Note: the PDK is modified. The flow below ran on IHP SG13G2 with a modified .lib file, in which the cells' delays, pin capacitances and power were randomly rescaled. The results are therefore not those of the original IHP SG13G2. The other PDK files (.lef, .gds, wire RC) are unchanged.

==> config.mk <==
export PLATFORM = ihp-sg13g2
export DESIGN_NAME = dmem_arbiter
export DESIGN_NICKNAME = d
export VERILOG_FILES = /design/src/rtl/dmem_pkg.sv /design/src/rtl/dmem_req_check.sv /design/src/rtl/dmem_arbiter.sv
export SDC_FILE = /design/constraint.sdc
export NUM_CORES = 1
export LEC_CHECK = 0
export ABC_AREA = 1
export BUFFER_PORTS_ARGS = -buffer_cell sg13g2_buf_2
export CAP_MARGIN = 15
export CORE_UTILIZATION = 40
export CTS_BUF_LIST = sg13g2_buf_8 sg13g2_buf_16
export DETAILED_ROUTE_END_ITERATION = 10
export LIB_FILES = /design/modified/sg13g2_stdcell_typ_1p20V_25C.lib
export PLACE_DENSITY = 0.77
export RECOVER_POWER = 25
export SLEW_MARGIN = 20
export SYNTH_ARGS = -nofsm -noshare
export SYNTH_HDL_FRONTEND = slang
export SYNTH_SLANG_ARGS = --single-unit
export TNS_END_PERCENT = 10
==> constraint.sdc <==
create_clock -name clk -period 1.2 [get_ports clk]
set_clock_uncertainty 0.05 [all_clocks]
set_input_delay 0.06 -clock clk [delete_from_list [all_inputs] [get_ports clk]]
set_output_delay 0.06 -clock clk [all_outputs]
set_load 0.02 [all_outputs]
==> src/rtl/dmem_pkg.sv <==
// Shared encodings, memory size and request record for the data-memory arbiter.
package dmem_pkg;

  localparam int MEM_BYTES = 1024;

  localparam logic [1:0] SZ_B = 2'b00;
  localparam logic [1:0] SZ_H = 2'b01;
  localparam logic [1:0] SZ_W = 2'b10;

  localparam logic [2:0] LD_B  = 3'b000;
  localparam logic [2:0] LD_H  = 3'b001;
  localparam logic [2:0] LD_W  = 3'b010;
  localparam logic [2:0] LD_BU = 3'b011;
  localparam logic [2:0] LD_HU = 3'b100;

  typedef struct packed {
    logic        we;
    logic [1:0]  s_sel;
    logic [2:0]  ld_sel;
    logic [31:0] addr;
    logic [31:0] wdata;
  } req_t;

endpackage

==> src/rtl/dmem_req_check.sv <==
// Legality check of one memory request: range, alignment and size/type encoding.
// Latency: purely combinational.
// Backpressure: none; err is valid whenever req is.
module dmem_req_check
  import dmem_pkg::*;
#(
  parameter int MEM_BYTES = dmem_pkg::MEM_BYTES
) (
  input  req_t req,
  output logic err
);

  logic out_of_range;
  logic is_word;
  logic is_half;
  logic bad_enc;
  logic unused_wdata;

  assign unused_wdata = ^req.wdata;

  always_comb begin
    out_of_range = (req.addr >= 32'(MEM_BYTES));
    // Store size and load type share no encoding, so decode by direction.
    if (req.we) begin
      is_word = (req.s_sel == SZ_W);
      is_half = (req.s_sel == SZ_H);
      bad_enc = (req.s_sel == 2'b11);
    end else begin
      is_word = (req.ld_sel == LD_W);
      is_half = (req.ld_sel == LD_H) || (req.ld_sel == LD_HU);
      bad_enc = (req.ld_sel > LD_HU);
    end
    err = out_of_range
        | (is_word & (|req.addr[1:0]))
        | (is_half & req.addr[0])
        | bad_enc;
  end

endmodule

==> src/rtl/dmem_arbiter.sv <==
// Two-port arbiter/sequencer in front of the single-port data memory.
// Latency: grant combinational in the request cycle; response registered one cycle later.
// Backpressure: requests stall via req_ready; responses cannot be stalled.
module dmem_arbiter
  import dmem_pkg::*;
#(
  parameter int STARVE_MAX = 4,
  parameter int MEM_BYTES  = dmem_pkg::MEM_BYTES
) (
  input  logic        clk,
  input  logic        rst,
  input  logic        p0_req_valid,
  output logic        p0_req_ready,
  input  logic        p0_req_we,
  input  logic [1:0]  p0_req_s_sel,
  input  logic [2:0]  p0_req_ld_sel,
  input  logic [31:0] p0_req_addr,
  input  logic [31:0] p0_req_wdata,
  output logic        p0_rsp_valid,
  output logic [31:0] p0_rsp_rdata,
  output logic        p0_rsp_err,
  input  logic        p1_req_valid,
  output logic        p1_req_ready,
  input  logic        p1_req_we,
  input  logic [1:0]  p1_req_s_sel,
  input  logic [2:0]  p1_req_ld_sel,
  input  logic [31:0] p1_req_addr,
  input  logic [31:0] p1_req_wdata,
  output logic        p1_rsp_valid,
  output logic [31:0] p1_rsp_rdata,
  output logic        p1_rsp_err,
  output logic        mem_we,
  output logic        mem_re,
  output logic [1:0]  mem_s_sel,
  output logic [2:0]  mem_ld_sel,
  output logic [31:0] mem_addr,
  output logic [31:0] mem_wdata,
  input  logic [31:0] mem_rdata
);

  localparam int CW = $clog2(STARVE_MAX + 1);

  logic [CW-1:0] starve_cnt;
  logic          starve_hit;
  logic          gnt0, gnt1, gnt_any;
  logic          chk_err;
  logic          good_load;
  logic          p0_vld_q, p1_vld_q;
  req_t          p0_req, p1_req, sel_req;

  always_comb begin
    p0_req = '{we: p0_req_we, s_sel: p0_req_s_sel, ld_sel: p0_req_ld_sel,
               addr: p0_req_addr, wdata: p0_req_wdata};
    p1_req = '{we: p1_req_we, s_sel: p1_req_s_sel, ld_sel: p1_req_ld_sel,
               addr: p1_req_addr, wdata: p1_req_wdata};
  end

  // Port 0 wins unless port 1 has already waited through STARVE_MAX port-0 grants.
  assign starve_hit = (starve_cnt == CW'(STARVE_MAX));
  assign gnt1       = !rst && p1_req_valid && (!p0_req_valid || starve_hit);
  assign gnt0       = !rst && p0_req_valid && !gnt1;
  assign gnt_any    = gnt0 || gnt1;
  assign sel_req    = gnt1 ? p1_req : p0_req;

  assign p0_req_ready = gnt0;
  assign p1_req_ready = gnt1;

  dmem_req_check #(.MEM_BYTES(MEM_BYTES)) u_check (
    .req (sel_req),
    .err (chk_err)
  );

  assign good_load = gnt_any && !chk_err && !sel_req.we;

  always_comb begin
    mem_we     = 1'b0;
    mem_re     = 1'b0;
    mem_s_sel  = '0;
    mem_ld_sel = '0;
    mem_addr   = '0;
    mem_wdata  = '0;
    if (gnt_any) begin
      mem_we     = !chk_err && sel_req.we;
      mem_re     = !chk_err && !sel_req.we;
      mem_s_sel  = sel_req.s_sel;
      mem_ld_sel = sel_req.ld_sel;
      mem_addr   = sel_req.addr;
      mem_wdata  = sel_req.wdata;
    end
  end

  always_ff @(posedge clk) begin
    if (rst) begin
      starve_cnt   <= '0;
      p0_vld_q     <= 1'b0;
      p0_rsp_rdata <= '0;
      p0_rsp_err   <= 1'b0;
      p1_vld_q     <= 1'b0;
      p1_rsp_rdata <= '0;
      p1_rsp_err   <= 1'b0;
    end else begin
      if (!p1_req_valid || gnt1) begin
        starve_cnt <= '0;
      end else if (gnt0 && !starve_hit) begin
        starve_cnt <= starve_cnt + CW'(1);
      end
      p0_vld_q <= gnt0;
      p1_vld_q <= gnt1;
      if (gnt0) begin
        p0_rsp_rdata <= good_load ? mem_rdata : '0;
        p0_rsp_err   <= chk_err;
      end
      if (gnt1) begin
        p1_rsp_rdata <= good_load ? mem_rdata : '0;
        p1_rsp_err   <= chk_err;
      end
    end
  end

  // A reset arriving the cycle after a grant must swallow that grant's response.
  assign p0_rsp_valid = p0_vld_q && !rst;
  assign p1_rsp_valid = p1_vld_q && !rst;

endmodule

==> ihp-sg13g2_excerpts/config.mk <==
# Some lines of ihp-sg13g2/config.mk
# The design's config.mk overrides what is set with ?=.
export DONT_USE_CELLS += \
sg13g2_lgcp_1 \
sg13g2_sighold \
sg13g2_slgcp_1 \
sg13g2_dfrbp_2
export IO_PLACER_V ?= Metal2
export IO_PLACER_H ?= Metal3
export CORE_MARGIN ?= 17.5
export PLACE_DENSITY ?= 0.65
export MIN_ROUTING_LAYER    ?= Metal2
export MAX_ROUTING_LAYER    ?= Metal5
==> ihp-sg13g2_excerpts/tech.lef <==
# Some lines of ihp-sg13g2/lef/sg13g2_tech.lef
LAYER Metal2
  TYPE ROUTING ;
  DIRECTION VERTICAL ;
  PITCH 0.48 ;
  WIDTH 0.20 ;
END Metal2
LAYER Metal3
  TYPE ROUTING ;
  DIRECTION HORIZONTAL ;
  PITCH 0.42 ;
  WIDTH 0.20 ;
END Metal3
LAYER Metal4
  TYPE ROUTING ;
  DIRECTION VERTICAL ;
  PITCH 0.48 ;
  WIDTH 0.20 ;
END Metal4
LAYER Metal5
  TYPE ROUTING ;
  DIRECTION HORIZONTAL ;
  PITCH 0.42 ;
  WIDTH 0.20 ;
END Metal5
# Some lines of ihp-sg13g2/lef/sg13g2_stdcell.lef
SITE CoreSite
  CLASS CORE ;
  SIZE 0.48 BY 3.78 ;
END CoreSite
==> ihp-sg13g2_excerpts/setRC.tcl <==
# Some lines of ihp-sg13g2/setRC.tcl
# Resistance in kohm and capacitance in pF, per um of wire. Final timing uses extracted values instead.
set_layer_rc -layer Metal2 -resistance 2.53519E-03 -capacitance 1.69121E-04
set_layer_rc -layer Metal3 -resistance 1.54329E-03 -capacitance 1.82832E-04
set_layer_rc -layer Metal4 -resistance 6.31424E-04 -capacitance 1.66454E-04
set_layer_rc -layer Metal5 -resistance 6.84051E-04 -capacitance 8.57431E-05
set_wire_rc -signal -resistance 2.07259E-03 -capacitance 1.73072E-04
set_wire_rc -clock -resistance 2.48603E-03 -capacitance 1.44812E-04
==> ihp-sg13g2_excerpts/modified/cells.lib <==
/* modified .lib: these are not the original PDK's values */
/* Excerpt of the modified library that the flow read. Cells: for some kinds of gate, the type with
   the most instances after synthesis (run 1). It also covers part of the worst setup path after
   layout (run 1). Delay tables are given for some arcs of that path, cut to the rows and columns
   near its slews and loads. The other tables are samples, cut to their first index points. Other
   cells, attributes and tables are omitted. */
/* /design/modified/sg13g2_stdcell_typ_1p20V_25C.lib (modified) */
library (sg13g2_stdcell_typ_1p20V_25C) {
  delay_model : table_lookup;
  capacitive_load_unit (1,pf);
  leakage_power_unit : "1pW";
  time_unit : "1ns";
  voltage_unit : "1V";
  nom_voltage : 1.2;
  power_lut_template (POWER_7x7ds1) {
    variable_1 : input_transition_time;
    variable_2 : total_output_net_capacitance;
  }
  lu_table_template (TIMING_DELAY_7x7ds1) {
    variable_1 : input_net_transition;
    variable_2 : total_output_net_capacitance;
  }
  power_lut_template (passive_POWER_7x1ds1) {
    variable_1 : input_transition_time;
  }
  cell (sg13g2_a21oi_1) {
    area : 9.072;
    cell_leakage_power : 69.831;
    pin (Y) {
      direction : "output";
      function : "!((A1*A2)+B1)";
      max_capacitance : 0.3;
      internal_power () {
        related_pin : "B1";
        rise_power (POWER_7x7ds1) {
          index_1 ("0.0186, 0.0966, 0.174");
          index_2 ("0.001, 0.0234");
          values ( \
            "0.00141106, 0.0016926", \
            "0.00137366, 0.00153601", \
            "0.00147055, 0.00148784" \
          );
        }
      }
    }
    pin (A1) {
      direction : "input";
      capacitance : 0.0036167;
      rise_capacitance : 0.0035831;
      fall_capacitance : 0.0036503;
    }
    pin (A2) {
      direction : "input";
      capacitance : 0.00365939;
      rise_capacitance : 0.00371498;
      fall_capacitance : 0.00360379;
    }
    pin (B1) {
      direction : "input";
      capacitance : 0.00345395;
      rise_capacitance : 0.00353856;
      fall_capacitance : 0.00336935;
    }
  }
  cell (sg13g2_a21oi_2) {
    area : 14.5152;
    pin (Y) {
      direction : "output";
      function : "!((A1*A2)+B1)";
      max_capacitance : 0.6;
      timing () {
        related_pin : "A1";
        timing_sense : negative_unate;
        timing_type : combinational;
        cell_rise (TIMING_DELAY_7x7ds1) {
          index_1 ("0.0186, 0.0966");
          index_2 ("0.001, 0.0468, 0.078");
          values ( \
            "0.0307362, 0.128534, 0.193681", \
            "0.0484545, 0.151843, 0.217321" \
          );
        }
      }
    }
    pin (A1) {
      direction : "input";
      capacitance : 0.00697565;
      rise_capacitance : 0.00690973;
      fall_capacitance : 0.00704155;
    }
    pin (A2) {
      direction : "input";
      capacitance : 0.00729634;
      rise_capacitance : 0.00740563;
      fall_capacitance : 0.00718704;
    }
    pin (B1) {
      direction : "input";
      capacitance : 0.00676813;
      rise_capacitance : 0.00693798;
      fall_capacitance : 0.00659827;
    }
  }
  cell (sg13g2_and2_1) {
    area : 9.072;
    cell_leakage_power : 55.044;
    pin (X) {
      direction : "output";
      function : "(A*B)";
      max_capacitance : 0.3;
      internal_power () {
        related_pin : "B";
        rise_power (POWER_7x7ds1) {
          index_1 ("0.0186, 0.0966, 0.174");
          index_2 ("0.001, 0.0234");
          values ( \
            "0.00651595, 0.00685155", \
            "0.00631038, 0.0066108", \
            "0.00627293, 0.00652335" \
          );
        }
      }
    }
    pin (A) {
      direction : "input";
      capacitance : 0.00272054;
      rise_capacitance : 0.00272248;
      fall_capacitance : 0.00271859;
    }
    pin (B) {
      direction : "input";
      capacitance : 0.00271365;
      rise_capacitance : 0.00277077;
      fall_capacitance : 0.00265653;
    }
  }
  cell (sg13g2_and3_2) {
    area : 12.7008;
    pin (X) {
      direction : "output";
      function : "(A*B*C)";
      max_capacitance : 0.6;
      timing () {
        related_pin : "C";
        timing_sense : positive_unate;
        timing_type : combinational;
        cell_rise (TIMING_DELAY_7x7ds1) {
          index_1 ("0.0186, 0.0966");
          index_2 ("0.001, 0.0468");
          values ( \
            "0.0700062, 0.119796", \
            "0.0868185, 0.136763" \
          );
        }
      }
    }
    pin (A) {
      direction : "input";
      capacitance : 0.00273327;
      rise_capacitance : 0.00272928;
      fall_capacitance : 0.00273726;
    }
    pin (B) {
      direction : "input";
      capacitance : 0.00270064;
      rise_capacitance : 0.00275079;
      fall_capacitance : 0.00265049;
    }
    pin (C) {
      direction : "input";
      capacitance : 0.00270479;
      rise_capacitance : 0.00276698;
      fall_capacitance : 0.0026426;
    }
  }
  cell (sg13g2_buf_1) {
    area : 7.2576;
    cell_leakage_power : 61.7775;
    pin (X) {
      direction : "output";
      function : "A";
      max_capacitance : 0.3;
    }
    pin (A) {
      direction : "input";
      capacitance : 0.00255763;
      rise_capacitance : 0.00259078;
      fall_capacitance : 0.00252448;
    }
  }
  cell (sg13g2_buf_8) {
    area : 23.5872;
    pin (X) {
      direction : "output";
      function : "A";
      max_capacitance : 2.4;
      timing () {
        related_pin : "A";
        timing_sense : positive_unate;
        timing_type : combinational;
        cell_rise (TIMING_DELAY_7x7ds1) {
          index_1 ("0.0186, 0.0966");
          index_2 ("0.001, 0.1872");
          values ( \
            "0.0407854, 0.093959", \
            "0.0683853, 0.122417" \
          );
        }
      }
    }
    pin (A) {
      direction : "input";
      capacitance : 0.00967933;
      rise_capacitance : 0.009841;
      fall_capacitance : 0.00951767;
    }
  }
  cell (sg13g2_dfrbpq_1) {
    area : 48.9888;
    cell_leakage_power : 301.204;
    pin (Q) {
      direction : "output";
      function : "IQ";
      max_capacitance : 0.3;
    }
    pin (CLK) {
      direction : "input";
      capacitance : 0.00324053;
      rise_capacitance : 0.00347414;
      fall_capacitance : 0.00296797;
      internal_power () {
        rise_power (passive_POWER_7x1ds1) {
          index_1 ("0.0186, 0.0966, 0.174");
          values ( \
            "0.00839557, 0.00810198, 0.00812204" \
          );
        }
      }
    }
    pin (D) {
      direction : "input";
      capacitance : 0.00166096;
      rise_capacitance : 0.00164915;
      fall_capacitance : 0.00167277;
    }
    pin (RESET_B) {
      direction : "input";
      capacitance : 0.00595139;
      rise_capacitance : 0.00596301;
      fall_capacitance : 0.0059417;
    }
    ff (IQ,IQN) {
      clear : "RESET_B'";
      clocked_on : "CLK";
      next_state : "D";
    }
  }
  cell (sg13g2_dfrbpq_2) {
    area : 50.8032;
    pin (Q) {
      direction : "output";
      function : "IQ";
      max_capacitance : 0.6;
      timing () {
        related_pin : "CLK";
        timing_sense : non_unate;
        timing_type : rising_edge;
        cell_fall (TIMING_DELAY_7x7ds1) {
          index_1 ("0.0186, 0.0966");
          index_2 ("0.001, 0.0468");
          values ( \
            "0.111753, 0.153543", \
            "0.13693, 0.178672" \
          );
        }
      }
    }
    pin (CLK) {
      direction : "input";
      capacitance : 0.0032515;
      rise_capacitance : 0.00348551;
      fall_capacitance : 0.00297848;
    }
    pin (D) {
      direction : "input";
      capacitance : 0.00166524;
      rise_capacitance : 0.0016536;
      fall_capacitance : 0.00167689;
    }
    pin (RESET_B) {
      direction : "input";
      capacitance : 0.00600294;
      rise_capacitance : 0.00601506;
      fall_capacitance : 0.00599285;
    }
    ff (IQ,IQN) {
      clear : "RESET_B'";
      clocked_on : "CLK";
      next_state : "D";
    }
  }
  cell (sg13g2_inv_1) {
    area : 5.4432;
    cell_leakage_power : 40.9521;
    pin (Y) {
      direction : "output";
      function : "!(A)";
      max_capacitance : 0.3;
      timing () {
        related_pin : "A";
        timing_sense : negative_unate;
        timing_type : combinational;
        cell_rise (TIMING_DELAY_7x7ds1) {
          index_1 ("0.0186, 0.0966");
          index_2 ("0.001, 0.0234, 0.039");
          values ( \
            "0.020976, 0.0865948, 0.1307", \
            "0.0406301, 0.129927, 0.175789" \
          );
        }
      }
    }
    pin (A) {
      direction : "input";
      capacitance : 0.00367034;
      rise_capacitance : 0.00373658;
      fall_capacitance : 0.00360411;
    }
  }
  cell (sg13g2_mux2_1) {
    area : 18.144;
    cell_leakage_power : 98.5356;
    pin (X) {
      direction : "output";
      function : "(!S*A0)+(S*A1)";
      max_capacitance : 0.3;
      timing () {
        related_pin : "A0";
        timing_sense : positive_unate;
        timing_type : combinational;
        cell_rise (TIMING_DELAY_7x7ds1) {
          index_1 ("0.0186, 0.0966, 0.174");
          index_2 ("0.001, 0.0234, 0.039");
          values ( \
            "0.0466575, 0.0883638, 0.114579", \
            "0.0676308, 0.109534, 0.135806", \
            "0.081903, 0.124333, 0.15069" \
          );
        }
      }
    }
    pin (A0) {
      direction : "input";
      capacitance : 0.00414302;
      rise_capacitance : 0.00420628;
      fall_capacitance : 0.00407974;
    }
    pin (A1) {
      direction : "input";
      capacitance : 0.00429807;
      rise_capacitance : 0.00436108;
      fall_capacitance : 0.00423506;
    }
    pin (S) {
      direction : "input";
      capacitance : 0.00752496;
      rise_capacitance : 0.00759392;
      fall_capacitance : 0.007456;
    }
  }
  cell (sg13g2_nand2_1) {
    area : 7.2576;
    cell_leakage_power : 54.4346;
    pin (Y) {
      direction : "output";
      function : "!(A*B)";
      max_capacitance : 0.3;
    }
    pin (A) {
      direction : "input";
      capacitance : 0.00412688;
      rise_capacitance : 0.00418653;
      fall_capacitance : 0.00406723;
    }
    pin (B) {
      direction : "input";
      capacitance : 0.00425871;
      rise_capacitance : 0.00442732;
      fall_capacitance : 0.00409009;
    }
  }
  cell (sg13g2_nand2_2) {
    area : 10.8864;
    pin (Y) {
      direction : "output";
      function : "!(A*B)";
      max_capacitance : 0.6;
      timing () {
        related_pin : "A";
        timing_sense : negative_unate;
        timing_type : combinational;
        cell_rise (TIMING_DELAY_7x7ds1) {
          index_1 ("0.0186, 0.0966");
          index_2 ("0.001, 0.0468");
          values ( \
            "0.0161514, 0.0684875", \
            "0.0307878, 0.102188" \
          );
        }
      }
    }
    pin (A) {
      direction : "input";
      capacitance : 0.00799602;
      rise_capacitance : 0.00812843;
      fall_capacitance : 0.00786361;
    }
    pin (B) {
      direction : "input";
      capacitance : 0.00816978;
      rise_capacitance : 0.0085118;
      fall_capacitance : 0.00782775;
    }
  }
  cell (sg13g2_nor2_1) {
    area : 7.2576;
    cell_leakage_power : 38.1448;
    pin (Y) {
      direction : "output";
      function : "!(A+B)";
      max_capacitance : 0.3;
    }
    pin (A) {
      direction : "input";
      capacitance : 0.00301027;
      rise_capacitance : 0.00298206;
      fall_capacitance : 0.00303849;
    }
    pin (B) {
      direction : "input";
      capacitance : 0.00288987;
      rise_capacitance : 0.00296284;
      fall_capacitance : 0.00281689;
    }
  }
  cell (sg13g2_nor2_2) {
    area : 10.8864;
    pin (Y) {
      direction : "output";
      function : "!(A+B)";
      max_capacitance : 0.3;
      timing () {
        related_pin : "A";
        timing_sense : negative_unate;
        timing_type : combinational;
        cell_rise (TIMING_DELAY_7x7ds1) {
          index_1 ("0.0186, 0.0966");
          index_2 ("0.001, 0.0234, 0.039");
          values ( \
            "0.0401825, 0.108327, 0.154591", \
            "0.0639827, 0.139636, 0.186712" \
          );
        }
      }
    }
    pin (A) {
      direction : "input";
      capacitance : 0.00574529;
      rise_capacitance : 0.00570002;
      fall_capacitance : 0.00579055;
    }
    pin (B) {
      direction : "input";
      capacitance : 0.00554828;
      rise_capacitance : 0.00569361;
      fall_capacitance : 0.00540293;
    }
  }
  cell (sg13g2_o21ai_1) {
    area : 9.072;
    cell_leakage_power : 88.648;
    pin (Y) {
      direction : "output";
      function : "!((A1+A2)*B1)";
      max_capacitance : 0.3;
      timing () {
        related_pin : "A1";
        timing_sense : negative_unate;
        timing_type : combinational;
        cell_rise (TIMING_DELAY_7x7ds1) {
          index_1 ("0.0186, 0.0966, 0.174");
          index_2 ("0.001, 0.0234, 0.039");
          values ( \
            "0.0487943, 0.163248, 0.241618", \
            "0.0696043, 0.186903, 0.265481", \
            "0.0831353, 0.207148, 0.286013" \
          );
        }
      }
    }
    pin (A1) {
      direction : "input";
      capacitance : 0.00495618;
      rise_capacitance : 0.00509234;
      fall_capacitance : 0.00482001;
    }
    pin (A2) {
      direction : "input";
      capacitance : 0.00491068;
      rise_capacitance : 0.00518548;
      fall_capacitance : 0.00463588;
    }
    pin (B1) {
      direction : "input";
      capacitance : 0.00471816;
      rise_capacitance : 0.00485044;
      fall_capacitance : 0.00458587;
    }
  }
  cell (sg13g2_or2_1) {
    area : 9.072;
    cell_leakage_power : 58.5964;
    pin (X) {
      direction : "output";
      function : "(A+B)";
      max_capacitance : 0.3;
      timing () {
        related_pin : "B";
        timing_sense : positive_unate;
        timing_type : combinational;
        cell_fall (TIMING_DELAY_7x7ds1) {
          index_1 ("0.0186, 0.0966, 0.174");
          index_2 ("0.001, 0.0234, 0.039");
          values ( \
            "0.0541903, 0.0950009, 0.11759", \
            "0.0743255, 0.115681, 0.138475", \
            "0.0886064, 0.130917, 0.153857" \
          );
        }
      }
    }
    pin (A) {
      direction : "input";
      capacitance : 0.00239469;
      rise_capacitance : 0.00238552;
      fall_capacitance : 0.00240384;
    }
    pin (B) {
      direction : "input";
      capacitance : 0.00222821;
      rise_capacitance : 0.00227849;
      fall_capacitance : 0.00217791;
    }
  }
  cell (sg13g2_tiehi) {
    area : 7.2576;
    cell_leakage_power : 31.9364;
    pin (L_HI) {
      direction : "output";
      function : "1";
    }
  }
  cell (sg13g2_xor2_1) {
    area : 14.5152;
    cell_leakage_power : 133.068;
    pin (X) {
      direction : "output";
      function : "(A^B)";
      max_capacitance : 0.3;
      timing () {
        related_pin : "A";
        timing_sense : non_unate;
        timing_type : combinational;
        cell_rise (TIMING_DELAY_7x7ds1) {
          index_1 ("0.0186, 0.0966");
          index_2 ("0.001, 0.0234");
          values ( \
            "0.062837, 0.204014", \
            "0.0934534, 0.239431" \
          );
        }
      }
    }
    pin (A) {
      direction : "input";
      capacitance : 0.00608999;
      rise_capacitance : 0.00616247;
      fall_capacitance : 0.00601749;
    }
    pin (B) {
      direction : "input";
      capacitance : 0.00544375;
      rise_capacitance : 0.00552978;
      fall_capacitance : 0.00535772;
    }
  }
}
Results with the modified .lib:
# The excerpt's cells in the synthesized netlist (run 1)
# synth_cell_usage
cell	n	total_area_um2
a21oi_1	221	2004.9
dfrbpq_1	71	3478.2
inv_1	50	272.2
and2_1	48	435.5
nand2_1	46	333.8
buf_1	42	304.8
nor2_1	34	246.8
nand2_2	6	65.3
o21ai_1	6	54.4
buf_8	4	94.3
nor2_2	2	21.8
mux2_1	1	18.1
a21oi_2	1	14.5
xor2_1	1	14.5
and3_2	1	12.7
or2_1	1	9.1
tiehi	1	7.3
types not in the excerpt (11)	57	733.0
total	593	8121.3

# Slew, load and delay along the final worst setup path (run 1)
# Loads are pin plus wire capacitance. Wire resistance can move a delay away from a plain table lookup.
# layout_path_start
path_type	reg2out
launch_clock_arrival_ns	0.2227
# layout_arcs
cell	arc	edges	wire_delay_in_ns	input_transition_ns	fanout	output_load_pF	cell_delay_ns
dfrbpq_2	CLK->Q	rise->fall	0.0000	0.0193	2	0.0117	0.1217
nor2_2	A->Y	fall->rise	0.0002	0.0210	1	0.0086	0.0642
nand2_2	A->Y	rise->fall	0.0000	0.0536	3	0.0194	0.0641
nand2_2	A->Y	fall->rise	0.0001	0.0568	2	0.0123	0.0384
nand2_2	A->Y	rise->fall	0.0001	0.0318	2	0.0134	0.0470
buf_8	A->X	fall->fall	0.0001	0.0410	7	0.0464	0.0650
buf_8	A->X	fall->fall	0.0007	0.0237	5	0.0231	0.0534
nand2_1	A->Y	fall->rise	0.0002	0.0175	1	0.0124	0.0432
nand2_2	A->Y	rise->fall	0.0001	0.0483	4	0.0193	0.0624
or2_1	B->X	fall->fall	0.0001	0.0560	1	0.0066	0.0740
nand3_1	A->Y	fall->rise	0.0001	0.0236	1	0.0078	0.0371
nand2_1	A->Y	rise->fall	0.0001	0.0401	1	0.0086	0.0552
a21oi_2	A1->Y	fall->rise	0.0001	0.0486	2	0.0078	0.0524
and3_2	C->X	rise->rise	0.0000	0.0418	3	0.0206	0.0962
buf_8	A->X	rise->rise	0.0003	0.0370	2	0.0300	0.0553
buf_8	A->X	rise->rise	0.0009	0.0207	3	0.0140	0.0452
and2_1	A->X	rise->rise	0.0002	0.0150	1	0.0114	0.0541
buf_8	A->X	rise->rise	0.0001	0.0331	1	0.0258	0.0529
# layout_path_end
arrival_time_ns	1.3086
required_time_ns	1.0900
setup_slack_ns	-0.2186

Results with the modified .lib:
==> reports/qor.yml, run 1 <==
status:
  outcome: "complete, but fails checks"
  failed_checks: "max-fanout violations, negative setup slack"
setup_path:
  critPathKind: "flip-flop to output pin"
  r2r-start: "starve_cnt[1]"
  required_ps: 1090
  r2r_slack_ps: -210
  r2r-end: "p0_rsp_rdata[5]"
  worstPathArrival_ps: 1310
  worst_setup_path_start_kind: "flip-flop"
  critPathCaptureType: "output pin"
  cp_max_fo: 7
  worst_r2r_path_depth: 19
placement:
  dp_cells: 1061
  portBuffers: 316
  dpl.hpwl_um: 22560
  routabilityCongestion: 0.5361
grt:
  grt_pass1_wl_um: 40100
  antenna_found_initial: 0
  grt_overflow_total: 0
  first_global_vias: 5681
  grt_usage_pct: 11.29
  grt_max_degree: 17
worst_hold_path:
  min_path_type: "primary input to flip-flop"
  hold_start: "p0_req_valid"
  whs_endpoint: "starve_cnt[0]"
  hold_depth: 6
cts:
  root_buffer: "buf_8"
  htree_levels: 4
  cts_buffer_depth: 2
  clock_sinks: 71
  numCtsBuffers: 17
  cts_tree: "built"
  clkLatencyLatePin_ps: 220
  clkSlewWorstSetupHoldPaths_ps: 20
floorplanning:
  dieWidth_um: 177.5
  num_io_pins: 317
  initial_utilization_pct: 40.87
  coreArea_um2: 19870
  dieHeight_um: 177.5
  nWellTaps: 0
  die-area_um2: 31500
  rows: 37
timing:
  post-route-worst-setup-slack_ps: -218.6
  period_needed_ps: 1419
  worstMarginPinSlew_ps: 154.1
  fmax_ghz: 0.7049
  hold_viol: 0
  drv_fanout: 1
  post-route-period-util_pct: 118.2
  maxSlewViolCount: 0
  slew_headroom_pct: 93.85
  rsz0062_at_grt: "true"
  setup_viol: 67
detailed_routing:
  drt.antenna.violating_nets: 0
  wirelength_um: 31140
  wirelength_metal2_um: 16190
  first_iter_violations: 445
  vias_per_cell: 5.484
  wl_metal3_um: 12860
  vias: 6241
  dr_wl_metal4_um: 2090
  drc: 0
  wire_per_inst_um: 27.36
  drtPass1Iterations: 5
flow_run:
  maxCapViolCount: 0
synthesis:
  yosysSeqAreaShare_pct: 42.83
  synth_cell_type_count: 28
  yosys.area.top_type: "dfrbpq_1"
  synth_top_flop_cell: "dfrbpq_1"
  syn_avg_cell_area_um2: 13.70
  syn_area_um2: 8121
  synthTopCellsByCount: "a21oi_1, dfrbpq_1, inv_1"
  synth_area_leaders: "dfrbpq_1, a21oi_1, and2_1, nand2_1, nand3_1"
  ys_ff_latch: 71
  ys_warn_count: 1
  synthMostInstantiatedCell: "a21oi_1"
  synth_cells: 593
  synth_top_area_share_pct: 42.83
finish:
  drive_gt1_share_pct: 36.03
  final_nets: 1307
  area_growth_pct: 75.54
  antennaDiodeCount: 0
  final_cells: 1138
pwr:
  finalPower_mw: 7.102
  comb_power_share_pct: 20.5
  switching_share_pct: 26.12
  ir_drop_v: 0.009847
  sequentialPowerShare_pct: 37.6
  p_leak_nw: 272.6
  p_int_mw: 5.246
  power.switching_mw: 1.855
  clockPowerShare_pct: 41.8
  p_per_area_nw_per_um2: 498.2
-- worst max-delay path, stage by stage, from the launching register on --
cell      delay [ps]
dfrbpq_2         120
nor2_2            60
nand2_2           60
nand2_2           40
nand2_2           50
buf_8             70
buf_8             50
nand2_1           40
nand2_2           60
or2_1             70
nand3_1           40
nand2_1           60
a21oi_2           50
and3_2           100
buf_8             60
buf_8             50
and2_1            50
buf_8             50
-- cell type report --
class	count	area, um2
fill	933	5616
sequential	71	3480
multi-input combinational	415	3852
clock buffer	17	749.3
clock inverter	9	48.99
inverter	52	297.6
timing repair buffer	503	5313
tie	71	515.3
-- stage by stage --
step	instance area, um2	setup TNS [ps]	setup WS (ps)	hold WS [ps]	util [%]
after global placement	11980	-2607	-77.24	150.8	60.29
after detailed placement	11980	-4370	-112.5	153.6	60.29
final	14260	-8502	-218.6	87.63	71.74
after CTS	13620	-7486	-220.6	79.34	68.54
after floorplan	8629	0	8.018	62.82	-
after global routing	14260	-16980	-333.2	73.28	71.74
-- worst max path at each step --
stage                       start          endpoint  cells after the start
global route        starve_cnt[1]  p0_rsp_rdata[31]                     19
CTS                 starve_cnt[1]            mem_re                     18
global placement    starve_cnt[0]  p1_rsp_rdata[19]                     18
floorplan           starve_cnt[0]  p0_rsp_rdata[22]                     15
detailed placement  starve_cnt[0]   p0_rsp_rdata[9]                     17
finish              starve_cnt[1]            mem_re                     17
-- per-layer routing --
layer	global-route usage (%)	part of all wire (%)
Metal4	0.1293	6.7
Metal3	17.01	41
Metal5	0	0.0064
Metal2	29.37	52
-- timing repair --
| item | CTS | global route |
|---|---|---|
| pin swaps | 6 | 7 |
| hold buffers | 34 | 0 |
| setup endpoints to repair | 96 | 120 |
| gates resized for setup | 45 | 69 |
| setup buffers | 5 | 12 |
| endpoints found under the hold margin | 65 | 0 |
-- power groups by stage --
stage	sequential [mW]	combinational, mW	clock [mW]
2_1_floorplan	2.76	0.487	0
3_3_place_gp	2.68	1.21	0
3_5_place_dp	2.68	1.22	0
4_1_cts	2.67	1.33	2.99
5_1_grt	2.69	1.56	3.09
6_report	2.67	1.46	2.97
-- cells by family after synthesis --
kind of cell,count (synthesis),synth area share (%)
multiplexers,1,0.2234
flip-flops,71,42.83
AO/OA/AOI/OAI,228,25.54
buffers and inverters,106,11.84
AND/OR/NAND/NOR,185,19.30
XOR/XNOR,1,0.1787
other,1,0.08937
-- layout by cell type (no fill, tap or decap) --
cell type        n
dlygate4sd3_1   34
inv_2            1
nand2_1         36
nand3_1         34
tiehi           71
inv_8            1
buf_2          299
a21oi_1        201
nor2b_1          1
nand2_2         16
mux2_1           1
dfrbpq_2         1
and2_1          48
nor3_1           1
buf_16          25
nand2b_1         6
or2_1            1
xor2_1           1
a21oi_2         21
buf_1          129
buf_8           27
dfrbpq_1        70
nor2_2          10
buf_4            6
and3_2           1
nor2b_2          1
o21ai_1          6
nor2_1          26
nand2b_2         1
inv_1           59
and3_1           3
-- registers in the layout, indices dropped and copies added, names as in the netlist --
register and cells:
p0_rsp_rdata 32, p1_rsp_rdata 32, starve_cnt 3, p0_rsp_err 1, p0_vld_q 1, p1_rsp_err 1, p1_vld_q 1
No activity file was read; power rests on OpenSTA's default activity.
==> inputs of run 2 (changes only) <==
CORE_UTILIZATION = 42   (was 40)
CTS_BUF_LIST = sg13g2_buf_8   (was sg13g2_buf_8 sg13g2_buf_16)
PLACE_DENSITY = 0.8   (was 0.77)
Results with the modified .lib:
==> run 2 against run 1 <==
Effect of this change: the flow still finishes with violations (max-fanout violations, negative setup slack); utilization rose by 0.19 points; sequential share of layout area rose by 1.2 points; critical path depth rose by 1; critical endpoint is now p1_rsp_rdata[25].
==> reports/qor.yml, run 2 (synthesis gave the netlist of run 1 again) <==
finish:
  mostFrequentLayoutCells: "buf_2, a21oi_1, buf_1, tiehi, dfrbpq_1"
  seqCellArea_um2: 3480
  antennaDiodeCount: 0
  fillerInstances: 942
  final_nets: 1299
  reg_top3: "p0_rsp_rdata x32, p1_rsp_rdata x32, starve_cnt x3"
  layout_commonest_cell: "buf_2"
  final_core_util_pct: 71.93
  drive_gt1_share_pct: 35.31
  final_cells: 1130
  multi_input_area_um2: 3783
  area_growth_pct: 67.20
flow_run:
  maxCapViolCount: 0
timing:
  setup_viol: 86
  maxSlewViolCount: 0
  post-route-period-util_pct: 119.6
  drv_fanout: 1
  slew_headroom_pct: 94.33
  hold_viol: 0
  worstMarginPinSlew_ps: 142.1
  period_needed_ps: 1435
  fmax_ghz: 0.6969
  post-route-worst-setup-slack_ps: -234.9
  rsz0062_at_grt: "true"
worst_hold_path:
  min_path_type: "primary input to flip-flop"
  hold_depth: 4
  hold_start: "p1_req_valid"
floorplanning:
  die-area_um2: 30300
  num_io_pins: 317
  coreArea_um2: 18880
  rows: 36
  dieWidth_um: 174.1
  initial_utilization_pct: 43.02
  nWellTaps: 0
  dieHeight_um: 174.1
placement:
  routabilityCongestion: 0.6388
  dpl.hpwl_um: 21780
  dpl_worst_slack_ps: -163.6
  portBuffers: 316
  dp_cells: 1053
grt:
  grt_max_degree: 17
  antenna_found_initial: 0
  grt_pass1_wl_um: 40830
  first_global_vias: 5600
  grt_usage_pct: 11.89
  grt_overflow_total: 0
cts:
  clock_sinks: 71
  cts_tree: "built"
  cts_buffer_depth: 2
  htree_levels: 4
  numCtsBuffers: 17
  root_buffer: "buf_8"
  clkLatencyLatePin_ps: 160
  clkSlewWorstSetupHoldPaths_ps: 20
pwr:
  p_leak_nw: 244.5
  ir_drop_v: 0.006200
  p_per_area_nw_per_um2: 429.9
  finalPower_mw: 5.838
setup_path:
  worst_r2r_path_depth: 18
  critPathCaptureType: "flip-flop"
  r2r-start: "starve_cnt[0]"
  cp-startpoint: "starve_cnt[0]"
  worst_setup_path_start_kind: "flip-flop"
  critPathKind: "flip-flop to flip-flop"
  r2r-end: "p1_rsp_rdata[25]"
  required_ps: 1220
  cp_max_fo: 5
  r2r_slack_ps: -230
  worstPathArrival_ps: 1460
  endpoint: "p1_rsp_rdata[25]"
detailed_routing:
  first_iter_violations: 356
  wirelength_um: 27830
  wirelength_metal2_um: 14510
  drtPass1Iterations: 4
  wire_per_inst_um: 24.62
  wl_metal3_um: 11940
  vias_per_cell: 5.128
  drt.antenna.violating_nets: 0
  vias: 5795
  drc: 0
  dr_wl_metal4_um: 1358
status:
  outcome: "complete, but fails checks"
  failed_checks: "max-fanout violations, negative setup slack"
## run 2: how the worst min path moves through the flow
stage | endpoint | slack [ps]
floorplan | p1_vld_q | 60
global route | p1_vld_q | 60
finish | p1_vld_q | 50
detailed placement | p0_rsp_rdata[28] | 150
CTS | p1_rsp_rdata[6] | 0.2
global placement | p1_rsp_rdata[7] | 150
## run 2: metal layers
layer	vias up	GRT usage (%)	part of all wire, %
Metal1	3032	-	-
Metal2	2588	30.91	52
Metal3	173	17.90	43
Metal4	2	0.3432	4.9
Metal5	-	0	0.054
## run 2: timing repair
| item | 4_1_cts | 5_1_grt |
|---|---|---|
| pin swaps | 12 | 13 |
| endpoints found under the hold margin | 59 | 1 |
| setup buffers | 17 | 4 |
| hold buffers | 32 | 1 |
| gates resized for setup | 70 | 24 |
| endpoints found under the setup margin | 100 | 117 |
## run 2: worst max-delay path, cell delays in order (launching register included)
cell      delay (ps)
dfrbpq_2         120
nor2_2            70
nand2_2           70
buf_8             60
a21oi_2          100
buf_2             90
nand2b_2          50
and2_2            70
and3_1            50
a21oi_2           50
nand2_2           40
nor2_2            60
and3_2           100
buf_8             60
buf_8             50
buf_8             40
buf_1             40
nand3_1          100
a21oi_1           80
## run 2: final cells by class
cell class | count | share of cell area [%]
clock buffer | 17 | 2.953
sequential | 71 | 25.63
timing repair buffer | 495 | 37.21
multi-input combinational | 415 | 27.86
clock inverter | 9 | 0.3608
tie | 71 | 3.795
inverter | 52 | 2.191
## run 2: power by group
part | switching [mW] | total [mW] | internal, mW
Combinational | 0.776 | 1.36 | 0.583
Sequential | 0.0665 | 2.67 | 2.60
Clock | 0.746 | 1.81 | 1.07
Total | 1.59 | 5.84 | 4.25
## run 2: metrics by stage
step	setup TNS (ps)	instance area [um2]	hold slack [ps]
after floorplan	0	8629	62.82
after global placement	-4101	11930	151.1
after detailed placement	-7758	11930	153.3
after CTS	-10120	13450	0.2348
after global routing	-20020	13580	55.60
final	-10490	13580	54.24
==> inputs of run 3 (changes only) <==
CORE_ASPECT_RATIO = 1.5   (was default)
Results with the modified .lib:
==> run 3 against run 2 <==
Effect of this change: the run still ends with max-fanout violations, negative setup slack unresolved; hold slack lost 49 ps; wire length shrank 0.70%; cell count shrank 0.62%; sequential share of layout area is essentially flat; highest routed layer is now Metal4; non-clock buffer count shrank 7.
==> reports/qor.yml, run 3 (synthesis gave the netlist of run 1 again) <==
status:
  outcome: "complete, but fails checks"
  failed_checks: "max-fanout violations, negative setup slack"
placement:
  portBuffers: 316
  dpl.hpwl_um: 22200
  routabilityCongestion: 0.6186
  place_area_um2: 12050
timing:
  hold_ws_ps: 4.751
  slew_headroom_pct: 93.23
  post-route-worst-setup-slack_ps: -189.6
  worstMarginPinSlew_ps: 169.8
  rsz0062_at_grt: "true"
  setup_viol: 66
  tns_ps: -7975
  maxSlewViolCount: 0
  drv_fanout: 1
  post-route-period-util_pct: 115.8
  fmax_ghz: 0.7196
  period_needed_ps: 1390
  hold_viol: 0
grt:
  busiest_layer: "Metal2"
  metal4_usage_pct: 0.07399
  grt_pass1_wl_um: 40350
  metal3_usage_pct: 16.68
  grt_max_degree: 17
  antenna_found_initial: 0
  grt_overflow_total: 0
  grt_util_metal2_pct: 31.96
  first_global_vias: 5563
  grt_usage_pct: 11.78
setup_path:
  critPathKind: "flip-flop to flip-flop"
  worst_setup_path_start_kind: "flip-flop"
  critPathCaptureType: "flip-flop"
  worst_r2r_path_depth: 18
  worstPathArrival_ps: 1410
  cp_cell_sequence: "nor2_2 > nand2_2 > nand2_2 > nand2_2 > buf_8 > buf_8 > nand2_2 > nand2_2 > or2_1 > nand3_1 > nand2_1 > a21oi_2 > and3_2 > buf_8 > buf_2 > buf_8 > nand3_1 > a21oi_1"
  cp_max_fo: 7
  crit_cells: 18
  required_ps: 1230
  cpMostUsedCell: "nand2_2"
  critPathTopFamily: "simple AND/OR/NAND/NOR gates"
  slowest_stage: "dfrbpq_2"
  critPathMaxStageDelay_ps: 120
  path_buf_inv: 5
finish:
  fin_area_um2: 13570
  drive_gt1_share_pct: 35.17
  mostFrequentLayoutCells: "buf_2, a21oi_1, buf_1, tiehi, dfrbpq_1"
  reg_top3: "p0_rsp_rdata x32, p1_rsp_rdata x32, starve_cnt x3"
  layout_commonest_cell: "buf_2"
  area_growth_pct: 67.09
  seqCellArea_um2: 3480
  antennaDiodeCount: 0
  fillerInstances: 907
  final_core_util_pct: 72.02
  final_nets: 1292
  multi_input_area_um2: 3787
pwr:
  p_per_area_nw_per_um2: 429.0
  power.switching_mw: 1.571
  switching_share_pct: 26.99
  ir_drop_v: 0.006437
  p_int_mw: 4.250
  clockPowerShare_pct: 30.8
  p_leak_nw: 249.3
  finalPower_mw: 5.822
  sequentialPowerShare_pct: 45.8
  comb_power_share_pct: 23.4
cts:
  clock_sinks: 71
  clkLatencyLatePin_ps: 160
  cts_buffer_depth: 2
  numCtsBuffers: 17
  clkSlewWorstSetupHoldPaths_ps: 20
  htree_levels: 4
  cts_tree: "built"
  root_buffer: "buf_8"
detailed_routing:
  drc: 0
  vias_per_cell: 5.237
  first_iter_violations: 368
  vias: 5881
  drt.antenna.violating_nets: 0
  wire_per_inst_um: 24.60
  drtPass1Iterations: 4
  wirelength_um: 27630
floorplanning:
  coreArea_um2: 18840
  nWellTaps: 0
  die-area_um2: 30500
  num_io_pins: 317
  initial_utilization_pct: 43.10
  dieHeight_um: 205.3
  dieWidth_um: 148.5
  rows: 44
worst_hold_path:
  min_path_type: "primary input to flip-flop"
  hold_depth: 3
flow_run:
  maxCapViolCount: 0
==> run 3: timing repair <==
item / in CTS / in global routing
setup endpoints to repair: 92 / 87
setup buffers: 7 / 3
hold buffers: 30 / 0
resized for setup: 38 / 50
pin swaps: 5 / 10
hold endpoints to repair: 54 / 0
==> run 3: per-layer routing <==
layer	wire length, um	up-vias
Metal5	0	-
Metal4	1262	0
Metal3	11020	178
Metal2	15340	2683
Metal1	-	3020
==> run 3: final timing paths <==
kind / start / end / slack [ps]
hold reg to reg: p0_rsp_rdata[26] / p0_rsp_rdata[26] / 150
setup / recovery: starve_cnt[0] / p1_rsp_rdata[7] / -190
setup reg to reg: starve_cnt[0] / p1_rsp_rdata[7] / -190
hold / removal: mem_rdata[0] / p1_rsp_rdata[0] / 5
==> run 3: power groups by stage <==
stage	registers, mW	logic [mW]	clock network (mW)
after floorplan	2.76	0.487	0
after global placement	2.68	1.21	0
after detailed placement	2.68	1.22	0
after CTS	2.67	1.32	1.82
after global routing	2.68	1.48	1.91
final	2.67	1.36	1.79
==> run 3: layout make-up <==
class / count / area share, %
clock buffers: 17 / 2.955
clock inverters: 9 / 0.3610
inverters: 52 / 2.193
multi-input cells: 415 / 27.90
flip-flops and latches: 71 / 25.65
tie cells: 71 / 3.797
repair buffers: 488 / 37.14
==> run 3: worst min-delay path, delay by kind of cell <==
family                 cells  cell delay [ps]
AO/OA/AOI/OAI              1               40
buffers and inverters      1               50
AND/OR/NAND/NOR            1               50
==> run 3: per-stage QoR <==
stage / worst slack, ps / std cells
final: -189.6 / 1123
after global routing: -305.4 / 1123
after CTS: -166.6 / 1120
after detailed placement: -145.0 / 1057
after global placement: -101.6 / 1057
after floorplan: 8.018 / 663
